Note: the PDK is modified. The flow below ran on IHP SG13G2 with a modified .lib file, in which the cells' delays, pin capacitances and power were randomly rescaled. The results are therefore not those of the original IHP SG13G2. The other PDK files (.lef, .gds, wire RC) are unchanged.

**config.mk**
```make
export PLATFORM = ihp-sg13g2
export DESIGN_NAME = stopwatch_tick_ctrl_flat
export DESIGN_NICKNAME = d
export VERILOG_FILES = /design/src/rtl/stopwatch_tick_ctrl_if.sv /design/src/rtl/stopwatch_tick_ctrl.sv /design/src/flat_wrapper.sv
export SDC_FILE = /design/constraint.sdc
export NUM_CORES = 1
export LEC_CHECK = 0
export BUFFER_PORTS_ARGS = -buffer_cell sg13g2_buf_2
export CAP_MARGIN = 10
export CELL_PAD_IN_SITES_DETAIL_PLACEMENT = 1
export CELL_PAD_IN_SITES_GLOBAL_PLACEMENT = 1
export CORE_MARGIN = 22
export CORE_UTILIZATION = 25
export CTS_CLUSTER_DIAMETER = 50
export CTS_CLUSTER_SIZE = 7
export DETAILED_ROUTE_END_ITERATION = 10
export HOLD_SLACK_MARGIN = 0.06
export LIB_FILES = /design/modified/sg13g2_stdcell_typ_1p20V_25C.lib
export PLACE_DENSITY_LB_ADDON = 0.1
export SYNTH_ARGS = -nofsm -noshare
export SYNTH_HDL_FRONTEND = slang
export SYNTH_SLANG_ARGS = --single-unit
```
**constraint.sdc**
```tcl
create_clock -name clk -period 1.36 [get_ports clk]
set_input_delay 0.34 -clock clk [delete_from_list [all_inputs] [get_ports clk]]
set_output_delay 0.34 -clock clk [all_outputs]
set_load 0.05 [all_outputs]
```
**src/rtl/stopwatch_tick_ctrl_if.sv**
```systemverilog
`default_nettype none
// ============================================================================
// Module   : stopwatch_tick_ctrl_if
// Brief    : Button inputs and tick/control outputs of the stopwatch tick
//            controller. The master modport drives the buttons and the slave
//            modport (the controller) drives the outputs.
// Revision : 1.0 - initial release
// ============================================================================
interface stopwatch_tick_ctrl_if #(
    parameter int CNT_W = 26
);
    logic             btn_start_n;
    logic             btn_clear_n;
    logic             tick_en;
    logic             clear_pulse;
    logic             running;
    logic [CNT_W-1:0] prescale_q;
    logic             done;

    modport master (
        output btn_start_n,
        output btn_clear_n,
        input  tick_en,
        input  clear_pulse,
        input  running,
        input  prescale_q,
        input  done
    );

    modport slave (
        input  btn_start_n,
        input  btn_clear_n,
        output tick_en,
        output clear_pulse,
        output running,
        output prescale_q,
        output done
    );
endinterface
`default_nettype wire

```
**src/rtl/stopwatch_tick_ctrl.sv**
```systemverilog
`default_nettype none
// ============================================================================
// Module   : stopwatch_tick_ctrl
// Brief    : Run/pause/clear controlled tick source for the seconds counter.
//            Synchronises and debounces the start and clear buttons, runs an
//            IDLE/RUN/PAUSE state machine and emits tick_en once every
//            TICK_DIV cycles while running.
//            Optional macro TICK_LIMIT_EN adds a tick counter and a DONE
//            state entered after MAX_TICKS ticks.
// Revision : 1.0 - initial release
// ============================================================================
module stopwatch_tick_ctrl #(
    parameter int TICK_DIV   = 50000000,
    parameter int CNT_W      = 26,
    parameter int DEB_CYCLES = 1000000,
    parameter int MAX_TICKS  = 99
) (
    input  wire                  clk,
    input  wire                  reset,
    stopwatch_tick_ctrl_if.slave bus
);

    localparam int               c_DEB_W     = $clog2(DEB_CYCLES);
    localparam logic [CNT_W-1:0] c_TICK_LAST = CNT_W'(TICK_DIV - 1);
    localparam logic [c_DEB_W-1:0] c_DEB_LAST = c_DEB_W'(DEB_CYCLES - 1);
`ifdef TICK_LIMIT_EN
    localparam int                 c_TCNT_W   = $clog2(MAX_TICKS + 1);
    localparam logic [c_TCNT_W-1:0] c_TCNT_LAST = c_TCNT_W'(MAX_TICKS - 1);
`endif

`ifdef TICK_LIMIT_EN
    typedef enum logic [1:0] {
        S_IDLE  = 2'd0,
        S_RUN   = 2'd1,
        S_PAUSE = 2'd2,
        S_DONE  = 2'd3
    } state_t;
`else
    typedef enum logic [1:0] {
        S_IDLE  = 2'd0,
        S_RUN   = 2'd1,
        S_PAUSE = 2'd2
    } state_t;
`endif

    // Bit 0 = start button, bit 1 = clear button
    logic [1:0]       w_raw;
    logic [1:0]       w_press;
    logic             w_start_press;
    logic             w_clear_press;
    logic             w_tick_en;

    state_t           r_state;
    logic [CNT_W-1:0] r_prescale;
`ifdef TICK_LIMIT_EN
    logic [c_TCNT_W-1:0] r_tick_cnt;
`endif

    assign w_raw = {bus.btn_clear_n, bus.btn_start_n};

    generate
        for (genvar gi = 0; gi < 2; gi++) begin : g_btn
            logic [1:0]         r_sync;
            logic               r_deb;
            logic [c_DEB_W-1:0] r_cnt;
            logic               r_press;

            // Two-flop synchroniser followed by a stable-level debouncer;
            // a press strobe fires only on an accepted high-to-low change
            always_ff @(posedge clk or posedge reset) begin
                if (reset) begin
                    r_sync  <= 2'b11;
                    r_deb   <= 1'b1;
                    r_cnt   <= '0;
                    r_press <= 1'b0;
                end else begin
                    r_sync <= {r_sync[0], w_raw[gi]};
                    if (r_sync[1] == r_deb) begin
                        r_cnt   <= '0;
                        r_press <= 1'b0;
                    end else if (r_cnt == c_DEB_LAST) begin
                        r_deb   <= r_sync[1];
                        r_cnt   <= '0;
                        r_press <= ~r_sync[1];
                    end else begin
                        r_cnt   <= r_cnt + c_DEB_W'(1);
                        r_press <= 1'b0;
                    end
                end
            end

            assign w_press[gi] = r_press;
        end
    endgenerate

    assign w_start_press = w_press[0];
    assign w_clear_press = w_press[1];

    // A clear in the terminal cycle suppresses that cycle's tick
    assign w_tick_en = (r_state == S_RUN) && (r_prescale == c_TICK_LAST) &&
                       !w_clear_press;

    // Control state machine and prescaler; clear overrides every other event
    always_ff @(posedge clk or posedge reset) begin
        if (reset) begin
            r_state    <= S_IDLE;
            r_prescale <= '0;
`ifdef TICK_LIMIT_EN
            r_tick_cnt <= '0;
`endif
        end else if (w_clear_press) begin
            r_state    <= S_IDLE;
            r_prescale <= '0;
`ifdef TICK_LIMIT_EN
            r_tick_cnt <= '0;
`endif
        end else begin
            case (r_state)
                S_IDLE: begin
                    r_prescale <= '0;
                    if (w_start_press) begin
                        r_state <= S_RUN;
                    end
                end
                S_RUN: begin
                    if (r_prescale == c_TICK_LAST) begin
                        r_prescale <= '0;
                    end else begin
                        r_prescale <= r_prescale + CNT_W'(1);
                    end
                    if (w_start_press) begin
                        r_state <= S_PAUSE;
                    end
`ifdef TICK_LIMIT_EN
                    // Reaching the limit takes precedence over a pause
                    if (w_tick_en) begin
                        r_tick_cnt <= r_tick_cnt + c_TCNT_W'(1);
                        if (r_tick_cnt == c_TCNT_LAST) begin
                            r_state <= S_DONE;
                        end
                    end
`endif
                end
                S_PAUSE: begin
                    if (w_start_press) begin
                        r_state <= S_RUN;
                    end
                end
`ifdef TICK_LIMIT_EN
                S_DONE: begin
                    r_prescale <= '0;
                end
`endif
                default: begin
                    r_state    <= S_IDLE;
                    r_prescale <= '0;
                end
            endcase
        end
    end

    assign bus.tick_en     = w_tick_en;
    assign bus.clear_pulse = w_clear_press;
    assign bus.running     = (r_state == S_RUN);
    assign bus.prescale_q  = r_prescale;
`ifdef TICK_LIMIT_EN
    assign bus.done        = (r_state == S_DONE);
`else
    assign bus.done        = 1'b0;
`endif

endmodule
`default_nettype wire

```
**src/flat_wrapper.sv**
```systemverilog
// flat-port wrapper written by rule: the top's interface ports become plain ports
module stopwatch_tick_ctrl_flat 
#(
    parameter int TICK_DIV   = 50000000,
    parameter int CNT_W      = 26,
    parameter int DEB_CYCLES = 1000000,
    parameter int MAX_TICKS  = 99
)
  (clk, reset, bus_btn_start_n, bus_btn_clear_n, bus_tick_en, bus_clear_pulse, bus_running, bus_prescale_q, bus_done);
  stopwatch_tick_ctrl_if #(.CNT_W(CNT_W)) bus_i ();
  input  wire clk;
  input  wire reset;
  input wire logic [$bits(bus_i.btn_start_n)-1:0] bus_btn_start_n;
  input wire logic [$bits(bus_i.btn_clear_n)-1:0] bus_btn_clear_n;
  output wire logic [$bits(bus_i.tick_en)-1:0] bus_tick_en;
  output wire logic [$bits(bus_i.clear_pulse)-1:0] bus_clear_pulse;
  output wire logic [$bits(bus_i.running)-1:0] bus_running;
  output wire logic [$bits(bus_i.prescale_q)-1:0] bus_prescale_q;
  output wire logic [$bits(bus_i.done)-1:0] bus_done;
  assign bus_i.btn_start_n = bus_btn_start_n;
  assign bus_i.btn_clear_n = bus_btn_clear_n;
  assign bus_tick_en = bus_i.tick_en;
  assign bus_clear_pulse = bus_i.clear_pulse;
  assign bus_running = bus_i.running;
  assign bus_prescale_q = bus_i.prescale_q;
  assign bus_done = bus_i.done;
  stopwatch_tick_ctrl #(.TICK_DIV(TICK_DIV), .CNT_W(CNT_W), .DEB_CYCLES(DEB_CYCLES), .MAX_TICKS(MAX_TICKS)) u_core (.clk(clk), .reset(reset), .bus(bus_i));
endmodule
```
**ihp-sg13g2_excerpts/config.mk**
```make
# From ihp-sg13g2/config.mk (excerpt)
# A value set with ?= is a default, which the design's own settings replace.
export DONT_USE_CELLS += \
sg13g2_lgcp_1 \
sg13g2_sighold \
sg13g2_slgcp_1 \
sg13g2_dfrbp_2
export MIN_ROUTING_LAYER    ?= Metal2
export MAX_ROUTING_LAYER    ?= Metal5
```
**ihp-sg13g2_excerpts/tech.lef**
```lef
# From ihp-sg13g2/lef/sg13g2_tech.lef (excerpt)
LAYER Metal2
  TYPE ROUTING ;
  DIRECTION VERTICAL ;
  PITCH 0.48 ;
  WIDTH 0.20 ;
END Metal2
LAYER Metal3
  TYPE ROUTING ;
  DIRECTION HORIZONTAL ;
  PITCH 0.42 ;
  WIDTH 0.20 ;
END Metal3
LAYER Metal4
  TYPE ROUTING ;
  DIRECTION VERTICAL ;
  PITCH 0.48 ;
  WIDTH 0.20 ;
END Metal4
LAYER Metal5
  TYPE ROUTING ;
  DIRECTION HORIZONTAL ;
  PITCH 0.42 ;
  WIDTH 0.20 ;
END Metal5
# From ihp-sg13g2/lef/sg13g2_stdcell.lef (excerpt)
SITE CoreSite
  CLASS CORE ;
  SIZE 0.48 BY 3.78 ;
END CoreSite
```
**ihp-sg13g2_excerpts/setRC.tcl**
```tcl
# From ihp-sg13g2/setRC.tcl (excerpt)
# Resistance in kohm and capacitance in pF, per um of wire. Final timing uses extracted values instead.
set_layer_rc -layer Metal2 -resistance 2.53519E-03 -capacitance 1.69121E-04
set_layer_rc -layer Metal3 -resistance 1.54329E-03 -capacitance 1.82832E-04
set_layer_rc -layer Metal4 -resistance 6.31424E-04 -capacitance 1.66454E-04
set_layer_rc -layer Metal5 -resistance 6.84051E-04 -capacitance 8.57431E-05
set_wire_rc -signal -resistance 2.07259E-03 -capacitance 1.73072E-04
set_wire_rc -clock -resistance 2.48603E-03 -capacitance 1.44812E-04
```
**ihp-sg13g2_excerpts/modified/cells.lib**
```liberty
/* modified .lib: these are not the original PDK's values */
/* An excerpt, not the whole library; the values are the modified ones that the flow read. It holds,
   for a selection of cell families, the type with the most total area after synthesis of run 1. It
   also covers part of the worst setup path after layout of run 1. Delay tables are given for some
   arcs of that path, cut to the rows and columns near its slews and loads. The other tables are
   samples, cut to their first index points. Other cells, attributes and tables are omitted. */
/* /design/modified/sg13g2_stdcell_typ_1p20V_25C.lib (modified) */
library (sg13g2_stdcell_typ_1p20V_25C) {
  delay_model : table_lookup;
  capacitive_load_unit (1,pf);
  leakage_power_unit : "1pW";
  time_unit : "1ns";
  voltage_unit : "1V";
  nom_voltage : 1.2;
  power_lut_template (POWER_7x7ds1) {
    variable_1 : input_transition_time;
    variable_2 : total_output_net_capacitance;
  }
  lu_table_template (TIMING_DELAY_7x7ds1) {
    variable_1 : input_net_transition;
    variable_2 : total_output_net_capacitance;
  }
  power_lut_template (passive_POWER_7x1ds1) {
    variable_1 : input_transition_time;
  }
  cell (sg13g2_a21o_1) {
    area : 12.7008;
    cell_leakage_power : 88.6458;
    pin (X) {
      direction : "output";
      function : "((A1*A2)+B1)";
      timing () {
        related_pin : "A1";
        timing_sense : positive_unate;
        timing_type : combinational;
        cell_rise (TIMING_DELAY_7x7ds1) {
          index_1 ("0.0186, 0.0966");
          index_2 ("0.001, 0.0234, 0.039");
          values ( \
            "0.0468458, 0.0878468, 0.113374", \
            "0.0676529, 0.108726, 0.134242" \
          );
        }
      }
    }
    pin (A1) {
      direction : "input";
      capacitance : 0.00315239;
      rise_capacitance : 0.00314358;
      fall_capacitance : 0.00316122;
    }
    pin (A2) {
      direction : "input";
      capacitance : 0.00325651;
      rise_capacitance : 0.00330761;
      fall_capacitance : 0.0032054;
    }
    pin (B1) {
      direction : "input";
      capacitance : 0.00305269;
      rise_capacitance : 0.00312731;
      fall_capacitance : 0.00297808;
    }
  }
  cell (sg13g2_and4_1) {
    area : 14.5152;
    cell_leakage_power : 103.298;
    pin (X) {
      direction : "output";
      function : "(A*B*C*D)";
      timing () {
        related_pin : "B";
        timing_sense : positive_unate;
        timing_type : combinational;
        cell_rise (TIMING_DELAY_7x7ds1) {
          index_1 ("0.0186, 0.0966, 0.174, 0.3294");
          index_2 ("0.001, 0.0234");
          values ( \
            "0.0778256, 0.128586", \
            "0.0957981, 0.146732", \
            "0.110142, 0.161967", \
            "0.132423, 0.186049" \
          );
        }
      }
      timing () {
        related_pin : "C";
        timing_sense : positive_unate;
        timing_type : combinational;
        cell_rise (TIMING_DELAY_7x7ds1) {
          index_1 ("0.0966, 0.174, 0.3294");
          index_2 ("0.039, 0.0648");
          values ( \
            "0.178686, 0.222839", \
            "0.192623, 0.236966", \
            "0.215486, 0.260031" \
          );
        }
      }
    }
    pin (A) {
      direction : "input";
      capacitance : 0.0031281;
      rise_capacitance : 0.00311045;
      fall_capacitance : 0.00314574;
    }
    pin (B) {
      direction : "input";
      capacitance : 0.00329444;
      rise_capacitance : 0.00333994;
      fall_capacitance : 0.00324893;
    }
    pin (C) {
      direction : "input";
      capacitance : 0.00328837;
      rise_capacitance : 0.00334616;
      fall_capacitance : 0.00323058;
    }
    pin (D) {
      direction : "input";
      capacitance : 0.00329888;
      rise_capacitance : 0.00336913;
      fall_capacitance : 0.00322861;
    }
  }
  cell (sg13g2_buf_1) {
    area : 7.2576;
    cell_leakage_power : 66.1902;
    pin (X) {
      direction : "output";
      function : "A";
    }
    pin (A) {
      direction : "input";
      capacitance : 0.00337245;
      rise_capacitance : 0.00341617;
      fall_capacitance : 0.00332873;
    }
  }
  cell (sg13g2_buf_2) {
    area : 9.072;
    pin (X) {
      direction : "output";
      function : "A";
      timing () {
        related_pin : "A";
        timing_sense : positive_unate;
        timing_type : combinational;
        cell_rise (TIMING_DELAY_7x7ds1) {
          index_1 ("0.0186, 0.0966");
          index_2 ("0.0468, 0.078");
          values ( \
            "0.065625, 0.0883828", \
            "0.085656, 0.108389" \
          );
        }
      }
    }
    pin (A) {
      direction : "input";
      capacitance : 0.0039027;
      rise_capacitance : 0.00396787;
      fall_capacitance : 0.00383752;
    }
  }
  cell (sg13g2_dfrbpq_1) {
    area : 48.9888;
    cell_leakage_power : 464.57;
    pin (Q) {
      direction : "output";
      function : "IQ";
      timing () {
        related_pin : "CLK";
        timing_sense : non_unate;
        timing_type : rising_edge;
        cell_rise (TIMING_DELAY_7x7ds1) {
          index_1 ("0.0186, 0.0966");
          index_2 ("0.0234, 0.039");
          values ( \
            "0.210478, 0.251628", \
            "0.246717, 0.287977" \
          );
        }
      }
    }
    pin (CLK) {
      direction : "input";
      capacitance : 0.00288047;
      rise_capacitance : 0.00308812;
      fall_capacitance : 0.0026382;
      internal_power () {
        rise_power (passive_POWER_7x1ds1) {
          index_1 ("0.0186, 0.0966, 0.174");
          values ( \
            "0.00817463, 0.00788877, 0.00790831" \
          );
        }
      }
    }
    pin (D) {
      direction : "input";
      capacitance : 0.0014764;
      rise_capacitance : 0.00146591;
      fall_capacitance : 0.00148691;
    }
    pin (RESET_B) {
      direction : "input";
      capacitance : 0.00529013;
      rise_capacitance : 0.00530045;
      fall_capacitance : 0.00528152;
    }
    ff (IQ,IQN) {
      clear : "RESET_B'";
      clocked_on : "CLK";
      next_state : "D";
    }
  }
  cell (sg13g2_inv_1) {
    area : 5.4432;
    cell_leakage_power : 69.9336;
    pin (Y) {
      direction : "output";
      function : "!(A)";
      timing () {
        related_pin : "A";
        timing_sense : negative_unate;
        timing_type : combinational;
        cell_rise (TIMING_DELAY_7x7ds1) {
          index_1 ("0.0186, 0.0966, 0.174");
          index_2 ("0.001, 0.0234");
          values ( \
            "0.0108993, 0.0449954", \
            "0.0211117, 0.0675109", \
            "0.0262134, 0.0853459" \
          );
        }
      }
    }
    pin (A) {
      direction : "input";
      capacitance : 0.00430117;
      rise_capacitance : 0.0043788;
      fall_capacitance : 0.00422357;
    }
  }
  cell (sg13g2_mux2_1) {
    area : 18.144;
    cell_leakage_power : 147.803;
    pin (X) {
      direction : "output";
      function : "(!S*A0)+(S*A1)";
      timing () {
        related_pin : "A0";
        timing_sense : positive_unate;
        timing_type : combinational;
        cell_rise (TIMING_DELAY_7x7ds1) {
          index_1 ("0.0186, 0.0966, 0.174");
          index_2 ("0.001, 0.0234");
          values ( \
            "0.06221, 0.117818", \
            "0.0901744, 0.146045", \
            "0.109204, 0.165778" \
          );
        }
      }
    }
    pin (A0) {
      direction : "input";
      capacitance : 0.00294738;
      rise_capacitance : 0.00299239;
      fall_capacitance : 0.00290236;
    }
    pin (A1) {
      direction : "input";
      capacitance : 0.00305769;
      rise_capacitance : 0.00310251;
      fall_capacitance : 0.00301286;
    }
    pin (S) {
      direction : "input";
      capacitance : 0.00535333;
      rise_capacitance : 0.00540239;
      fall_capacitance : 0.00530427;
    }
  }
  cell (sg13g2_nand4_1) {
    area : 10.8864;
    cell_leakage_power : 78.7517;
    pin (Y) {
      direction : "output";
      function : "!(A*B*C*D)";
      timing () {
        related_pin : "A";
        timing_sense : negative_unate;
        timing_type : combinational;
        cell_fall (TIMING_DELAY_7x7ds1) {
          index_1 ("0.0186, 0.0966");
          index_2 ("0.001, 0.0234");
          values ( \
            "0.0388567, 0.160623", \
            "0.056633, 0.183261" \
          );
        }
      }
      internal_power () {
        related_pin : "D";
        rise_power (POWER_7x7ds1) {
          index_1 ("0.0186, 0.0966, 0.174");
          index_2 ("0.001, 0.0234");
          values ( \
            "0.00371835, 0.00365863", \
            "0.00339622, 0.00352609", \
            "0.00343228, 0.00343741" \
          );
        }
      }
    }
    pin (A) {
      direction : "input";
      capacitance : 0.00378976;
      rise_capacitance : 0.00383126;
      fall_capacitance : 0.00374825;
    }
    pin (B) {
      direction : "input";
      capacitance : 0.00397365;
      rise_capacitance : 0.00410121;
      fall_capacitance : 0.00384607;
    }
    pin (C) {
      direction : "input";
      capacitance : 0.00399837;
      rise_capacitance : 0.00414271;
      fall_capacitance : 0.00385403;
    }
    pin (D) {
      direction : "input";
      capacitance : 0.00395913;
      rise_capacitance : 0.00412008;
      fall_capacitance : 0.00379819;
    }
  }
  cell (sg13g2_nor2_1) {
    area : 7.2576;
    cell_leakage_power : 50.5833;
    pin (Y) {
      direction : "output";
      function : "!(A+B)";
      internal_power () {
        related_pin : "B";
        rise_power (POWER_7x7ds1) {
          index_1 ("0.0186, 0.0966, 0.174");
          index_2 ("0.001, 0.0234, 0.039");
          values ( \
            "0.00203968, 0.00242118, 0.00242347", \
            "0.00196351, 0.00218989, 0.00222233", \
            "0.00210421, 0.0021697, 0.00218708" \
          );
        }
      }
    }
    pin (A) {
      direction : "input";
      capacitance : 0.00331434;
      rise_capacitance : 0.00328328;
      fall_capacitance : 0.00334541;
    }
    pin (B) {
      direction : "input";
      capacitance : 0.00318178;
      rise_capacitance : 0.00326212;
      fall_capacitance : 0.00310142;
    }
  }
  cell (sg13g2_nor2_2) {
    area : 10.8864;
    pin (Y) {
      direction : "output";
      function : "!(A+B)";
      timing () {
        related_pin : "B";
        timing_sense : negative_unate;
        timing_type : combinational;
        cell_rise (TIMING_DELAY_7x7ds1) {
          index_1 ("0.0186, 0.0966, 0.174, 0.3294");
          index_2 ("0.001, 0.0234");
          values ( \
            "0.0251593, 0.0804469", \
            "0.0417838, 0.107926", \
            "0.0503383, 0.130907", \
            "0.0622018, 0.166048" \
          );
        }
      }
    }
    pin (A) {
      direction : "input";
      capacitance : 0.00632562;
      rise_capacitance : 0.00627578;
      fall_capacitance : 0.00637545;
    }
    pin (B) {
      direction : "input";
      capacitance : 0.00610871;
      rise_capacitance : 0.00626872;
      fall_capacitance : 0.00594869;
    }
  }
  cell (sg13g2_o21ai_1) {
    area : 9.072;
    cell_leakage_power : 83.5824;
    pin (Y) {
      direction : "output";
      function : "!((A1+A2)*B1)";
      timing () {
        related_pin : "A1";
        timing_sense : negative_unate;
        timing_type : combinational;
        cell_rise (TIMING_DELAY_7x7ds1) {
          index_1 ("0.0186, 0.0966, 0.174");
          index_2 ("0.001, 0.0234, 0.039");
          values ( \
            "0.0594889, 0.199028, 0.294576", \
            "0.08486, 0.227868, 0.323668", \
            "0.101357, 0.252551, 0.348701" \
          );
        }
      }
    }
    pin (A1) {
      direction : "input";
      capacitance : 0.00498989;
      rise_capacitance : 0.00512699;
      fall_capacitance : 0.0048528;
    }
    pin (A2) {
      direction : "input";
      capacitance : 0.00494409;
      rise_capacitance : 0.00522076;
      fall_capacitance : 0.00466742;
    }
    pin (B1) {
      direction : "input";
      capacitance : 0.00475025;
      rise_capacitance : 0.00488344;
      fall_capacitance : 0.00461707;
    }
  }
  cell (sg13g2_or2_1) {
    area : 9.072;
    cell_leakage_power : 72.3838;
    pin (X) {
      direction : "output";
      function : "(A+B)";
      timing () {
        related_pin : "A";
        timing_sense : positive_unate;
        timing_type : combinational;
        cell_rise (TIMING_DELAY_7x7ds1) {
          index_1 ("0.0186, 0.0966, 0.174");
          index_2 ("0.001, 0.0234, 0.039");
          values ( \
            "0.0411477, 0.0893089, 0.121015", \
            "0.0682772, 0.11682, 0.148565", \
            "0.0857728, 0.134951, 0.166666" \
          );
        }
      }
    }
    pin (A) {
      direction : "input";
      capacitance : 0.00340687;
      rise_capacitance : 0.00339383;
      fall_capacitance : 0.0034199;
    }
    pin (B) {
      direction : "input";
      capacitance : 0.00317003;
      rise_capacitance : 0.00324156;
      fall_capacitance : 0.00309847;
    }
  }
  cell (sg13g2_tielo) {
    area : 7.2576;
    cell_leakage_power : 35.2873;
    pin (L_LO) {
      direction : "output";
      function : "0";
    }
  }
  cell (sg13g2_xor2_1) {
    area : 14.5152;
    cell_leakage_power : 105.346;
    pin (X) {
      direction : "output";
      function : "(A^B)";
      timing () {
        related_pin : "A";
        timing_sense : non_unate;
        timing_type : combinational;
        cell_rise (TIMING_DELAY_7x7ds1) {
          index_1 ("0.0186, 0.0966, 0.174");
          index_2 ("0.001, 0.0234");
          values ( \
            "0.0446319, 0.144907", \
            "0.0663781, 0.170063", \
            "0.079686, 0.191239" \
          );
        }
      }
    }
    pin (A) {
      direction : "input";
      capacitance : 0.0074114;
      rise_capacitance : 0.00749961;
      fall_capacitance : 0.00732318;
    }
    pin (B) {
      direction : "input";
      capacitance : 0.00662494;
      rise_capacitance : 0.00672963;
      fall_capacitance : 0.00652024;
    }
  }
}
```
Results with the modified .lib:
The excerpt's cells in the synthesized netlist of run 1
{ "synth_cell_usage": {"columns": ["cell_type", "n", "area_um2"], "rows": [
  ["dfrbpq_1", 76, 3723.1],
  ["nor2_1", 56, 406.4],
  ["nand4_1", 34, 370.1],
  ["xor2_1", 25, 362.9],
  ["o21ai_1", 20, 181.4],
  ["and4_1", 12, 174.2],
  ["inv_1", 23, 125.2],
  ["a21o_1", 9, 114.3],
  ["buf_1", 11, 79.8],
  ["mux2_1", 4, 72.6],
  ["buf_2", 2, 18.1],
  ["or2_1", 2, 18.1],
  ["nor2_2", 1, 10.9],
  ["tielo", 1, 7.3],
  ["other types (17)", 131, 1360.5],
  ["all cells", 407, 7025.1]
]} }

Worst setup path after layout of run 1, arc by arc
Extracted parasitics: loads include the wires, and delays are computed at the effective capacitance, not at the whole load.
{ "layout_path_start": {"kind": "reg-to-output", "launch_clock_arrival_ns": 0.1732} }
{ "layout_path_arcs": {"columns": ["cell_type", "pins", "edge_in_out", "wire_delay_in_ns", "input_transition_ns", "fanout", "load_cap_pF", "cell_delay_ns"], "rows": [
  ["dfrbpq_1", "CLK->Q", "rise->rise", 0.0000, 0.0134, 5, 0.0260, 0.2149],
  ["and4_1", "C->X", "rise->rise", 0.0001, 0.1058, 6, 0.0401, 0.1816],
  ["and4_1", "B->X", "rise->rise", 0.0012, 0.1076, 2, 0.0101, 0.1186],
  ["nand4_1", "A->Y", "rise->fall", 0.0001, 0.0404, 2, 0.0112, 0.1000],
  ["nor2_2", "B->Y", "fall->rise", 0.0001, 0.1048, 1, 0.0076, 0.0627],
  ["buf_2", "A->X", "rise->rise", 0.0001, 0.0502, 1, 0.0578, 0.0806]
]} }
{ "layout_path_end": {"t_arrival_ns": 0.9348, "t_required_ns": 1.0200, "path_slack_ns": 0.0852} }

Results with the modified .lib:
==> impl_metrics.csv, run 1 <==
group,metric,value,unit
critical_path,cp_data_required_time,1.02,ns
floorplanning,num_tapcells,0,
floorplanning,die_width,212,um
cells_and_area,layout.cells.non_filler,487,
place,detailedPlacementHpwl,10600,um
yosys,seq_cells_post_synth,76,
clock_network,cts_num_sinks,76,
power,static-leakage-power,757,nW
yosys,synth-warning-count,1,
route,first_pass_iters,4,
critical_path,crit-reg2reg-capture,"u_core.bus.prescale_q[15]",
clock_network,cts_hold_buffers,0,
place,globalplace.congestion,0.520,
cells_and_area,drive_gt1_share,12.1,%
sta,finalHoldWorstSlack,0.179,ns
critical_path,biggest_fanout_along_the_worst_timing_path,6,
clock_network,cts_tree,"built",
cells_and_area,num_antenna_cells,0,
clock_network,cts_max_level,4,
floorplanning,chipHeight,212,um
global_route,grt_util_all_layers,4.49,%
place,placement.io_buffers,32,
global_route,grt_pass1_vias,3418,
hold_path,timing.hold.worst.class,"register to register",
sta,totalNegativeSetupSlack,0,ns
route,via_per_inst,6.40,
clock_network,cts.repair_timing.setup_buffer_count,0,
global_route,grt_max_degree,17,
route,route.vias.total,3119,
yosys,synthFlopType,"dfrbpq_1",
power,power_density_over_the_cells,589,nW/um^2
floorplanning,core-area,27900,um^2
route,detail-route-antenna-nets,0,
yosys,post_synth_inst_count,407,
yosys,synth.top_cell.area_share,53.0,%
sta,drv_fanout,1,
sta,rsz0062_at_grt,"no",
clock_network,clk_transition_reported_paths,0.01,ns
run,max_cap_violations,0,
clock_network,cts_inserted_buffers,17,
critical_path,reg2reg_from,"u_core.bus.prescale_q[8]",
yosys,post_synth_instance_area,7030,um^2
cells_and_area,area_growth_synth_to_finish,17.9,%
critical_path,slowest_stage,"dfrbpq_1",
cells_and_area,design.final.nets,489,
floorplanning,die_area,44800,um^2
sta,timing_hold_violations_final,0,
critical_path,timing.critical_path.arrival,0.93,ns
critical_path,crit_chain,"and4_1 > and4_1 > nand4_1 > nor2_2 > buf_2",
route,detail_route.iter0.violations,132,
clock_network,ctsRootBufferMaster,"buf_8",
critical_path,ff2ff_setup_slack,0.31,ns
sta,timing.final.max_slew_violations,0,
critical_path,worstSetupPathType,"register to output pin",
sta,finalCriticalPeriod,1.27,ns
global_route,globalRouteOverflowTotal,0,
sta,setup_viol,0,
yosys,synth.area.top_cells,"dfrbpq_1 (53%), nor2_1 (5.8%), nand4_1 (5.3%)",
sta,fmax,784,MHz
yosys,syn_area_cell,17.3,um^2
route,route.detailed.drc,0,
clock_network,cts_repair_resize_count,0,
place,dp_cells,466,
sta,worst_pin_slew,0.304,ns
clock_network,cts_buffer_depth,2,
critical_path,r2r_cells,6,
critical_path,crit_family,"simple AND/OR/NAND/NOR gates",
yosys,synthDominantAreaCellType,"dfrbpq_1",
power,total_power,4.88,mW
run_status,failed_checks,"fanout limit",
sta,finClkSkew,0.00369,ns
floorplanning,floorplan.initialDensity,25.2,%
run_status,run_status,"finished with violations",
cells_and_area,layout_commonest_cell,"dfrbpq_1",
hold_path,whs_path_depth,0,
critical_path,critical-path-max-stage-delay,0.21,ns
critical_path,start_kind,"register",
critical_path,buffer_and_inverter_count_on_the_worst_path,1,
floorplanning,core.rowCount,44,
power,vdd_drop_max,0.0147,V
yosys,synth-seq-area-share,53.0,%
clock_network,worst_skew_pair_latency,0.17,ns
yosys,syn_nets,411,
critical_path,setup.worst_path.end_class,"output pin",
floorplanning,io_pins,34,
global_route,grt_antenna_before_repair,0,
route,finalWirelength,14100,um
hold_path,timing.hold.worst_endpoint,"u_core.g_btn[0].r_sync[1]",
cells_and_area,commonest_cells_after_routing_fill_and_taps_aside,"dfrbpq_1 (76), nor2_1 (55), buf_1 (43)",
sta,final.period_utilization,93.7,%
critical_path,critical-path-top-cell-by-count,"and4_1",
route,wl_per_cell,28.9,um
yosys,synth_cell_type_count,31,
hold_path,min_from,"u_core.g_btn[0].r_sync[0]",
sta,relSlewSlack,87.9,%
global_route,grt_pass1_wl,22700,um
-- worst max-delay path by stage --
stage	start	endpoint	slack (ns)	cells after the start
2_1_floorplan	u_core.bus.prescale_q[1]	bus_tick_en	-0.03	6
3_3_place_gp	u_core.bus.prescale_q[16]	bus_tick_en	0.28	5
3_5_place_dp	u_core.bus.prescale_q[2]	bus_tick_en	0.27	5
4_1_cts	u_core.bus.prescale_q[2]	bus_tick_en	0.06	5
5_1_grt	u_core.bus.prescale_q[13]	bus_tick_en	0.01	5
6_report	u_core.bus.prescale_q[2]	bus_tick_en	0.09	5
-- flip-flops by register name, indices dropped and copies added, names as in the netlist --
register	cells
u_core.bus.clear_pulse	1
u_core.bus.prescale_q	26
u_core.g_btn.r_cnt	40
u_core.g_btn.r_deb	2
u_core.g_btn.r_press	1
u_core.g_btn.r_sync	4
u_core.r_state	2
-- synthesized netlist by cell type (3+ instances only) --
cell      instances
a21oi_1           9
a21o_1            9
and2_1            9
nand2_1          22
nand4_1          34
and4_1           12
inv_1            23
buf_1            11
nor3_2            3
nand3_1          29
xnor2_1          15
xor2_1           25
dfrbpq_1         76
a22oi_1           8
nand2b_1          5
nor3_1            6
nand3b_1          4
nor4_1            7
nor2_1           56
o21ai_1          20
and3_1            7
mux2_1            4
-- routing by layer --
layer | routed length [um] | up-vias | part of all wire (%) | track usage [%]
Metal4 | 60 | 0 | 0.43 | 0
Metal1 | - | 1653 | - | -
Metal3 | 6500 | 12 | 46 | 7.41
Metal5 | 0 | - | 0 | 0
Metal2 | 7520 | 1454 | 53 | 10.9
-- power breakdown --
group | switching (mW) | internal, mW | total (mW)
Combinational | 0.0548 | 0.0186 | 0.0734
Clock | 0.915 | 1.62 | 2.53
Sequential | 0.0157 | 2.26 | 2.28
Total | 0.985 | 3.90 | 4.88
-- cell type report --
cell class / count / area [um^2]
Timing Repair Buffer: 73 / 591
Inverter: 23 / 125
Tie cell: 1 / 7.26
Sequential cell: 76 / 3720
Clock buffer: 21 / 778
Multi-Input combinational cell: 293 / 3060
Fill cell: 2001 / 19600
-- per-stage QoR --
step           util, %  setup WS, ns  instance area (um^2)
2_1_floorplan        -       -0.0270                  7030
6_report          29.7        0.0851                  8290
5_1_grt           29.7        0.0134                  8290
3_5_place_dp      26.9         0.266                  7510
3_3_place_gp      26.9         0.280                  7510
4_1_cts           29.7        0.0618                  8290
-- logic make-up after synthesis --
kind of cell,synth area share (%)
xor gates and xnor gates,8.26
and+or+nand+nor,27.6
buffers and inverters,3.38
other,0.103
muxes,1.03
DFF,53.0
AOI/OAI and AO/OA,6.61
-- worst reg2reg max path: stages (launching register included) --
cell	delay [ns]
dfrbpq_1	0.24
and4_1	0.18
and4_1	0.16
buf_1	0.10
and3_1	0.12
nand4_1	0.09
o21ai_1	0.04
(Power assumes the default switching activity.)
==> run 2, diff against run 1 <==
--- a/config.mk
+++ b/config.mk
@@ -10,7 +10,7 @@
 export CELL_PAD_IN_SITES_DETAIL_PLACEMENT = 1
 export CELL_PAD_IN_SITES_GLOBAL_PLACEMENT = 1
 export CORE_MARGIN = 22
-export CORE_UTILIZATION = 25
+export CORE_UTILIZATION = 30
 export CTS_CLUSTER_DIAMETER = 50
 export CTS_CLUSTER_SIZE = 7
 export DETAILED_ROUTE_END_ITERATION = 10
Results with the modified .lib:
==> run 2 against run 1 <==
- the flow still finishes with violations (fanout limit)
- final area about the same
- register-to-register slack about the same
- cell count stayed put
- flip-flop and latch count did not move
- maximum frequency is 0.96% higher
- non-clock buffer count unchanged
- highest routed layer unchanged
- clock-buffer cell count unchanged
- setup slack better by 0.012 ns
==> impl_metrics.csv, run 2 (same netlist as run 1, synthesis figures left out) <==
group,metric,value,unit
run_status,run_status,"finished with violations",
run_status,failed_checks,"fanout limit",
critical_path,path_depth,5,
power,vdd_drop_max,0.00295,V
critical_path,start_kind,"register",
global_route,grt_antenna_before_repair,0,
critical_path,crit-reg2reg-capture,"u_core.g_btn[0].r_cnt[19]",
sta,fmax,792,MHz
cells_and_area,commonest_cells_after_routing_fill_and_taps_aside,"dfrbpq_1 (76), nor2_1 (55), buf_1 (42)",
floorplanning,chipHeight,197,um
critical_path,crit_chain,"and4_2 > and4_1 > nand4_1 > nor2_2 > buf_2",
cells_and_area,drive_gt1_share,12.3,%
sta,timing.final.max_slew_violations,0,
floorplanning,floorplan.initialDensity,30.4,%
global_route,grt_max_degree,17,
sta,timing_hold_violations_final,0,
route,via_per_inst,6.48,
cells_and_area,area_growth_synth_to_finish,18.1,%
sta,finClkSkew,0.00322,ns
critical_path,timing.critical_path.arrival,0.92,ns
clock_network,cts_tree,"built",
route,first_pass_iters,4,
sta,setup_viol,0,
critical_path,reg2reg_from,"u_core.g_btn[0].r_cnt[0]",
critical_path,buffer_and_inverter_count_on_the_worst_path,1,
power,static-leakage-power,577,nW
clock_network,cts_buffer_depth,2,
floorplanning,die_area,38800,um^2
hold_path,timing.hold.worst.class,"register to register",
place,detailedPlacementHpwl,10300,um
floorplanning,io_pins,34,
route,finalWirelength,13700,um
sta,totalNegativeSetupSlack,0,ns
power,combPwrFrac,1.5,%
critical_path,worst_setup_path_endpoint,"bus_tick_en",
power,p_sw,0.976,mW
power,internal_power,3.90,mW
sta,worst_pin_slew,0.270,ns
power,power_share_of_the_sequential_group,46.7,%
global_route,grt_util_all_layers,5.03,%
clock_network,cts_hold_buffers,0,
sta,final.period_utilization,92.8,%
clock_network,cts_num_sinks,76,
sta,rsz0062_at_grt,"no",
cells_and_area,most_flops_register,"u_core.g_btn.r_cnt",
sta,relSlewSlack,89.2,%
critical_path,cp_data_required_time,1.02,ns
critical_path,ff2ff_setup_slack,0.32,ns
floorplanning,die_width,197,um
sta,drv_fanout,1,
clock_network,ctsRootBufferMaster,"buf_8",
cells_and_area,num_antenna_cells,0,
place,pre_cts_ws,0.285,ns
critical_path,worstSetupStartpoint,"u_core.bus.prescale_q[13]",
critical_path,slowest_stage,"dfrbpq_1",
floorplanning,num_tapcells,0,
critical_path,setup.worst_path.end_class,"output pin",
cells_and_area,layout_commonest_cell,"dfrbpq_1",
clock_network,cts_max_level,4,
cells_and_area,flip_flop_count_of_the_largest_register_after_layout,40,
cells_and_area,design.final.nets,489,
power,p_sw_share,20.0,%
critical_path,biggest_fanout_along_the_worst_timing_path,6,
power,power_frac_clock,51.7,%
route,route.detailed.drc,0,
global_route,grt_pass1_wl,22000,um
floorplanning,core-area,23100,um^2
global_route,globalRouteOverflowTotal,0,
clock_network,worst_skew_pair_latency,0.17,ns
power,total_power,4.88,mW
clock_network,cts.repair_timing.setup_buffer_count,0,
cells_and_area,fillCellCount,1600,
clock_network,clk_transition_reported_paths,0.01,ns
route,detail_route.iter0.violations,157,
sta,finalHoldWorstSlack,0.179,ns
sta,finalCriticalPeriod,1.26,ns
critical_path,r2r_cells,5,
power,power_density_over_the_cells,588,nW/um^2
clock_network,cts_inserted_buffers,17,
route,detail-route-antenna-nets,0,
critical_path,critical-path-max-stage-delay,0.23,ns
floorplanning,core.rowCount,40,
critical_path,worstSetupPathType,"register to output pin",
route,wl_per_cell,28.2,um
route,route.vias.total,3156,
place,placement.io_buffers,32,
global_route,grt_pass1_vias,3368,
sta,final_critical_path_setup_slack,0.0973,ns
run,max_cap_violations,0,
critical_path,crit_family,"simple AND/OR/NAND/NOR gates",
hold_path,min_from,"u_core.g_btn[0].r_sync[0]",
place,globalplace.congestion,0.496,
clock_network,cts_repair_resize_count,0,
==> run 2: cell type report <==
type | instances | area (um^2) | share of cell area (%)
multi-input combinational | 293 | 3060 | 36.9
inverter | 23 | 125 | 1.51
timing repair buffer | 73 | 599 | 7.22
clock buffer | 21 | 778 | 9.39
sequential | 76 | 3720 | 44.9
tie | 1 | 7.26 | 0.0875
==> run 2: worst min path at each step <==
stage                           endpoint  depth (start not counted)
3_3_place_gp   u_core.g_btn[0].r_sync[1]                          0
4_1_cts        u_core.g_btn[0].r_sync[1]                          0
2_1_floorplan  u_core.g_btn[0].r_sync[1]                          0
5_1_grt        u_core.g_btn[0].r_sync[1]                          0
6_report       u_core.g_btn[0].r_sync[1]                          0
3_5_place_dp   u_core.g_btn[0].r_sync[1]                          0
==> run 2: power by group through the flow <==
stage / clock (mW) / combinational [mW] / sequential [mW]
after floorplan: 0 / 0.0476 / 2.29
after global placement: 0 / 0.0782 / 2.29
after detailed placement: 0 / 0.0780 / 2.29
after CTS: 2.59 / 0.0785 / 2.28
after global routing: 2.68 / 0.0861 / 2.28
final: 2.52 / 0.0754 / 2.28
==> run 2: through the flow <==
| stage | util [%] | instances | cell area, um^2 |
|---|---|---|---|
| 6_report | 35.9 | 487 | 8290 |
| 5_1_grt | 35.9 | 487 | 8290 |
| 4_1_cts | 35.9 | 487 | 8290 |
| 3_5_place_dp | 32.6 | 466 | 7520 |
| 3_3_place_gp | 32.6 | 466 | 7520 |
| 2_1_floorplan | - | 407 | 7030 |
==> run 2: layer usage <==
metal,global-route usage [%],routed length [um],vias to the layer above
Metal1,-,-,1644
Metal4,0,177,0
Metal3,7.51,5790,39
Metal2,13.3,7750,1473
Metal5,0,0,-
==> run 3, diff against run 2 <==
--- a/config.mk
+++ b/config.mk
@@ -5,6 +5,7 @@
 export SDC_FILE = /design/constraint.sdc
 export NUM_CORES = 1
 export LEC_CHECK = 0
+export ABC_AREA = 1
 export BUFFER_PORTS_ARGS = -buffer_cell sg13g2_buf_2
 export CAP_MARGIN = 10
 export CELL_PAD_IN_SITES_DETAIL_PLACEMENT = 1
Results with the modified .lib:
==> run 3 against run 2 <==
- the flow still finishes with violations (fanout limit)
- synthesized cell count grew 13%
- total power shrank 0.16%
- clock power is essentially flat
- flip-flop and latch count is the same
- clock-buffer cell count is the same
- combinational power grew 2%
- highest routed layer unchanged
==> impl_metrics.csv, run 3 <==
group,metric,value,unit
floorplanning,die_width,194,um
route,route.detailed.drc,0,
power,vdd_drop_max,0.0101,V
yosys,synth-seq-area-share,55.4,%
yosys,post_synth_inst_count,459,
route,metal2Wirelength,7000,um
run_status,run_status,"finished with violations",
cells_and_area,fillCellCount,1588,
clock_network,cts_num_sinks,76,
sta,timing.final.max_slew_violations,0,
cells_and_area,fin_util,37.2,%
floorplanning,chipHeight,194,um
clock_network,ctsRootBufferMaster,"buf_8",
route,finalWirelength,12700,um
yosys,synthFlopType,"dfrbpq_1",
critical_path,cp_data_required_time,1.42,ns
power,static-leakage-power,537,nW
floorplanning,die_area,37500,um^2
route,via_per_inst,5.63,
clock_network,clk_transition_reported_paths,0.01,ns
critical_path,biggest_fanout_along_the_worst_timing_path,4,
critical_path,start_kind,"register",
route,detail-route-antenna-nets,0,
floorplanning,core.rowCount,39,
sta,setup_viol,0,
clock_network,cts_buffer_depth,2,
cells_and_area,num_antenna_cells,0,
yosys,synth_compound_gate_area_share,7.71,%
yosys,synthXorXnorAreaFrac,1.29,%
yosys,post_synth_instance_area,6730,um^2
yosys,syn_area_cell,14.7,um^2
place,detailedPlacementHpwl,9770,um
sta,final.period_utilization,92.0,%
clock_network,cts_tree,"built",
yosys,syn_nets,463,
power,total_power,4.87,mW
yosys,synthDominantAreaCellType,"dfrbpq_1",
sta,finalCriticalPeriod,1.25,ns
critical_path,critical-path-top-cell-by-count,"nor2_2",
yosys,synth_comb_area_leader,"simple AND/OR/NAND/NOR gates",
place,globalplace.congestion,0.471,
clock_network,cts_hold_buffers,0,
cells_and_area,drive_gt1_share,13.6,%
yosys,synth_most_common_cell,"inv_1",
cells_and_area,design.final.nets,561,
sta,timing_hold_violations_final,0,
route,wl_per_cell,22.7,um
critical_path,setup.worst_path.end_class,"register",
sta,finClkSkew,0.00555,ns
global_route,grt_util_all_layers,4.76,%
yosys,synth.top_cell.area_share,55.4,%
global_route,grt_antenna_before_repair,0,
cells_and_area,layout_commonest_cell,"inv_1",
hold_path,timing.hold.worst.class,"register to register",
cells_and_area,commonest_cells_after_routing_fill_and_taps_aside,"inv_1 (107), dfrbpq_1 (76), nand2_1 (72)",
yosys,synth-warning-count,1,
yosys,synth_cell_type_count,25,
route,detail_route_metal4_wl,54,um
floorplanning,io_pins,34,
clock_network,worst_skew_pair_latency,0.17,ns
sta,worst_pin_slew,0.232,ns
floorplanning,floorplan.initialDensity,30.6,%
place,pre_cts_ws,0.0544,ns
route,detail_route.iter0.violations,107,
global_route,grt_pass1_vias,3312,
critical_path,critical-path-max-stage-delay,0.18,ns
yosys,post_synth_most_frequent_cells,"inv_1 (107), dfrbpq_1 (76), nand2_1 (73), nor2_1 (36), a21oi_1 (34)",
route,route.vias.total,3147,
yosys,synth.area.top_cells,"dfrbpq_1 (55%), inv_1 (8.7%), nand2_1 (7.9%)",
critical_path,slowest_stage,"dfrbpq_1",
sta,relSlewSlack,90.8,%
sta,fmax,799,MHz
run_status,failed_checks,"fanout limit",
yosys,synth.area.mux_share,0,%
place,placement.io_buffers,32,
sta,finalHoldWorstSlack,0.179,ns
critical_path,timing.critical_path.arrival,1.31,ns
route,metal3WireLength,5630,um
critical_path,crit_chain,"nand2_1 > nor2b_2 > nand4_1 > nor2_2 > nand4_1 > buf_2 > nor2_2 > nand4_1 > buf_1 > nor2_2 > inv_1 > nor2_2 > nand2_1 > a21oi_1 > nand2_1 > inv_1",
cells_and_area,flip_flop_count_of_the_largest_register_after_layout,40,
yosys,synth-simple-area-share,26.2,%
sta,final_critical_path_setup_slack,0.108,ns
global_route,grt_pass1_wl,20400,um
yosys,seq_cells_post_synth,76,
cells_and_area,most_flops_register,"u_core.g_btn.r_cnt",
route,first_pass_iters,4,
sta,drv_fanout,1,
run,max_cap_violations,0,
global_route,globalRouteOverflowTotal,0,
power,power_density_over_the_cells,594,nW/um^2
clock_network,cts_max_level,4,
floorplanning,num_tapcells,0,
clock_network,cts_inserted_buffers,17,
floorplanning,core-area,22000,um^2
global_route,grt_max_degree,17,
critical_path,worstSetupPathType,"register to register",
cells_and_area,area_growth_synth_to_finish,21.8,%
## run 3: logic make-up (layout without fill, tap and decap cells)
kind of cell	after synthesis	after routing
and+or+nand+nor	207	207
other	1	1
AOI/OAI and AO/OA	56	56
buffers and inverters	113	213
DFF	76	76
xor gates and xnor gates	6	6
## run 3: stage by stage
stage	instance area [um^2]	TNS, ns	std cells
finish	8190	0	559
global route	8190	-0.0320	559
CTS	8100	0	550
detailed placement	7310	0	529
global placement	7310	0	529
floorplan	6740	-0.0281	459
## run 3: path summary, 6_finish.rpt
path                                           start                   endpoint  cells after the start  slack (ns)
max                         u_core.g_btn[1].r_cnt[0]  u_core.g_btn[1].r_cnt[18]                     16        0.11
min                        u_core.g_btn[1].r_sync[0]  u_core.g_btn[1].r_sync[1]                      0        0.18
max reg2reg                 u_core.g_btn[1].r_cnt[0]  u_core.g_btn[1].r_cnt[18]                     16        0.11
min reg2reg                u_core.g_btn[1].r_sync[0]  u_core.g_btn[1].r_sync[1]                      0        0.18
max in group asynchronous                      reset  u_core.g_btn[1].r_cnt[12]                      4        0.69
min in group asynchronous                      reset   u_core.g_btn[0].r_cnt[9]                      2        0.40
## run 3: metal layers
layer,vias up,share of wire (%),track usage [%]
Metal1,1721,-,-
Metal2,1415,55,11.8
Metal5,-,0,0
Metal3,11,44,7.74
Metal4,0,0.43,0
## run 3: cell type report
class	count	area, um^2	area share (%)
Timing Repair Buffer	85	686	8.37
Tie cell	1	7.26	0.0886
Clock buffer	21	778	9.50
Inverter	107	582	7.11
Multi-Input combinational cell	269	2410	29.5
Sequential cell	76	3720	45.5
## run 3: repair_timing
action / in CTS / in global routing
endpoints found under the setup margin: 1 / 12
pin swaps: 0 / 3
setup buffers: 0 / 9
gates resized for setup: 1 / 4
## run 3: report_power, final
part	total (mW)	switching, mW	internal, mW
Combinational	0.0766	0.0581	0.0184
Clock	2.52	0.906	1.62
Sequential	2.27	0.00722	2.26
Total	4.87	0.971	3.90
## run 3: worst max-delay path, delay by kind of cell (launching register included)
family / cells / cell delay, ns
AO/OA/AOI/OAI: 1 / 0.04
buffers and inverters: 4 / 0.15
flip-flops: 1 / 0.18
AND/OR/NAND/NOR: 11 / 0.77
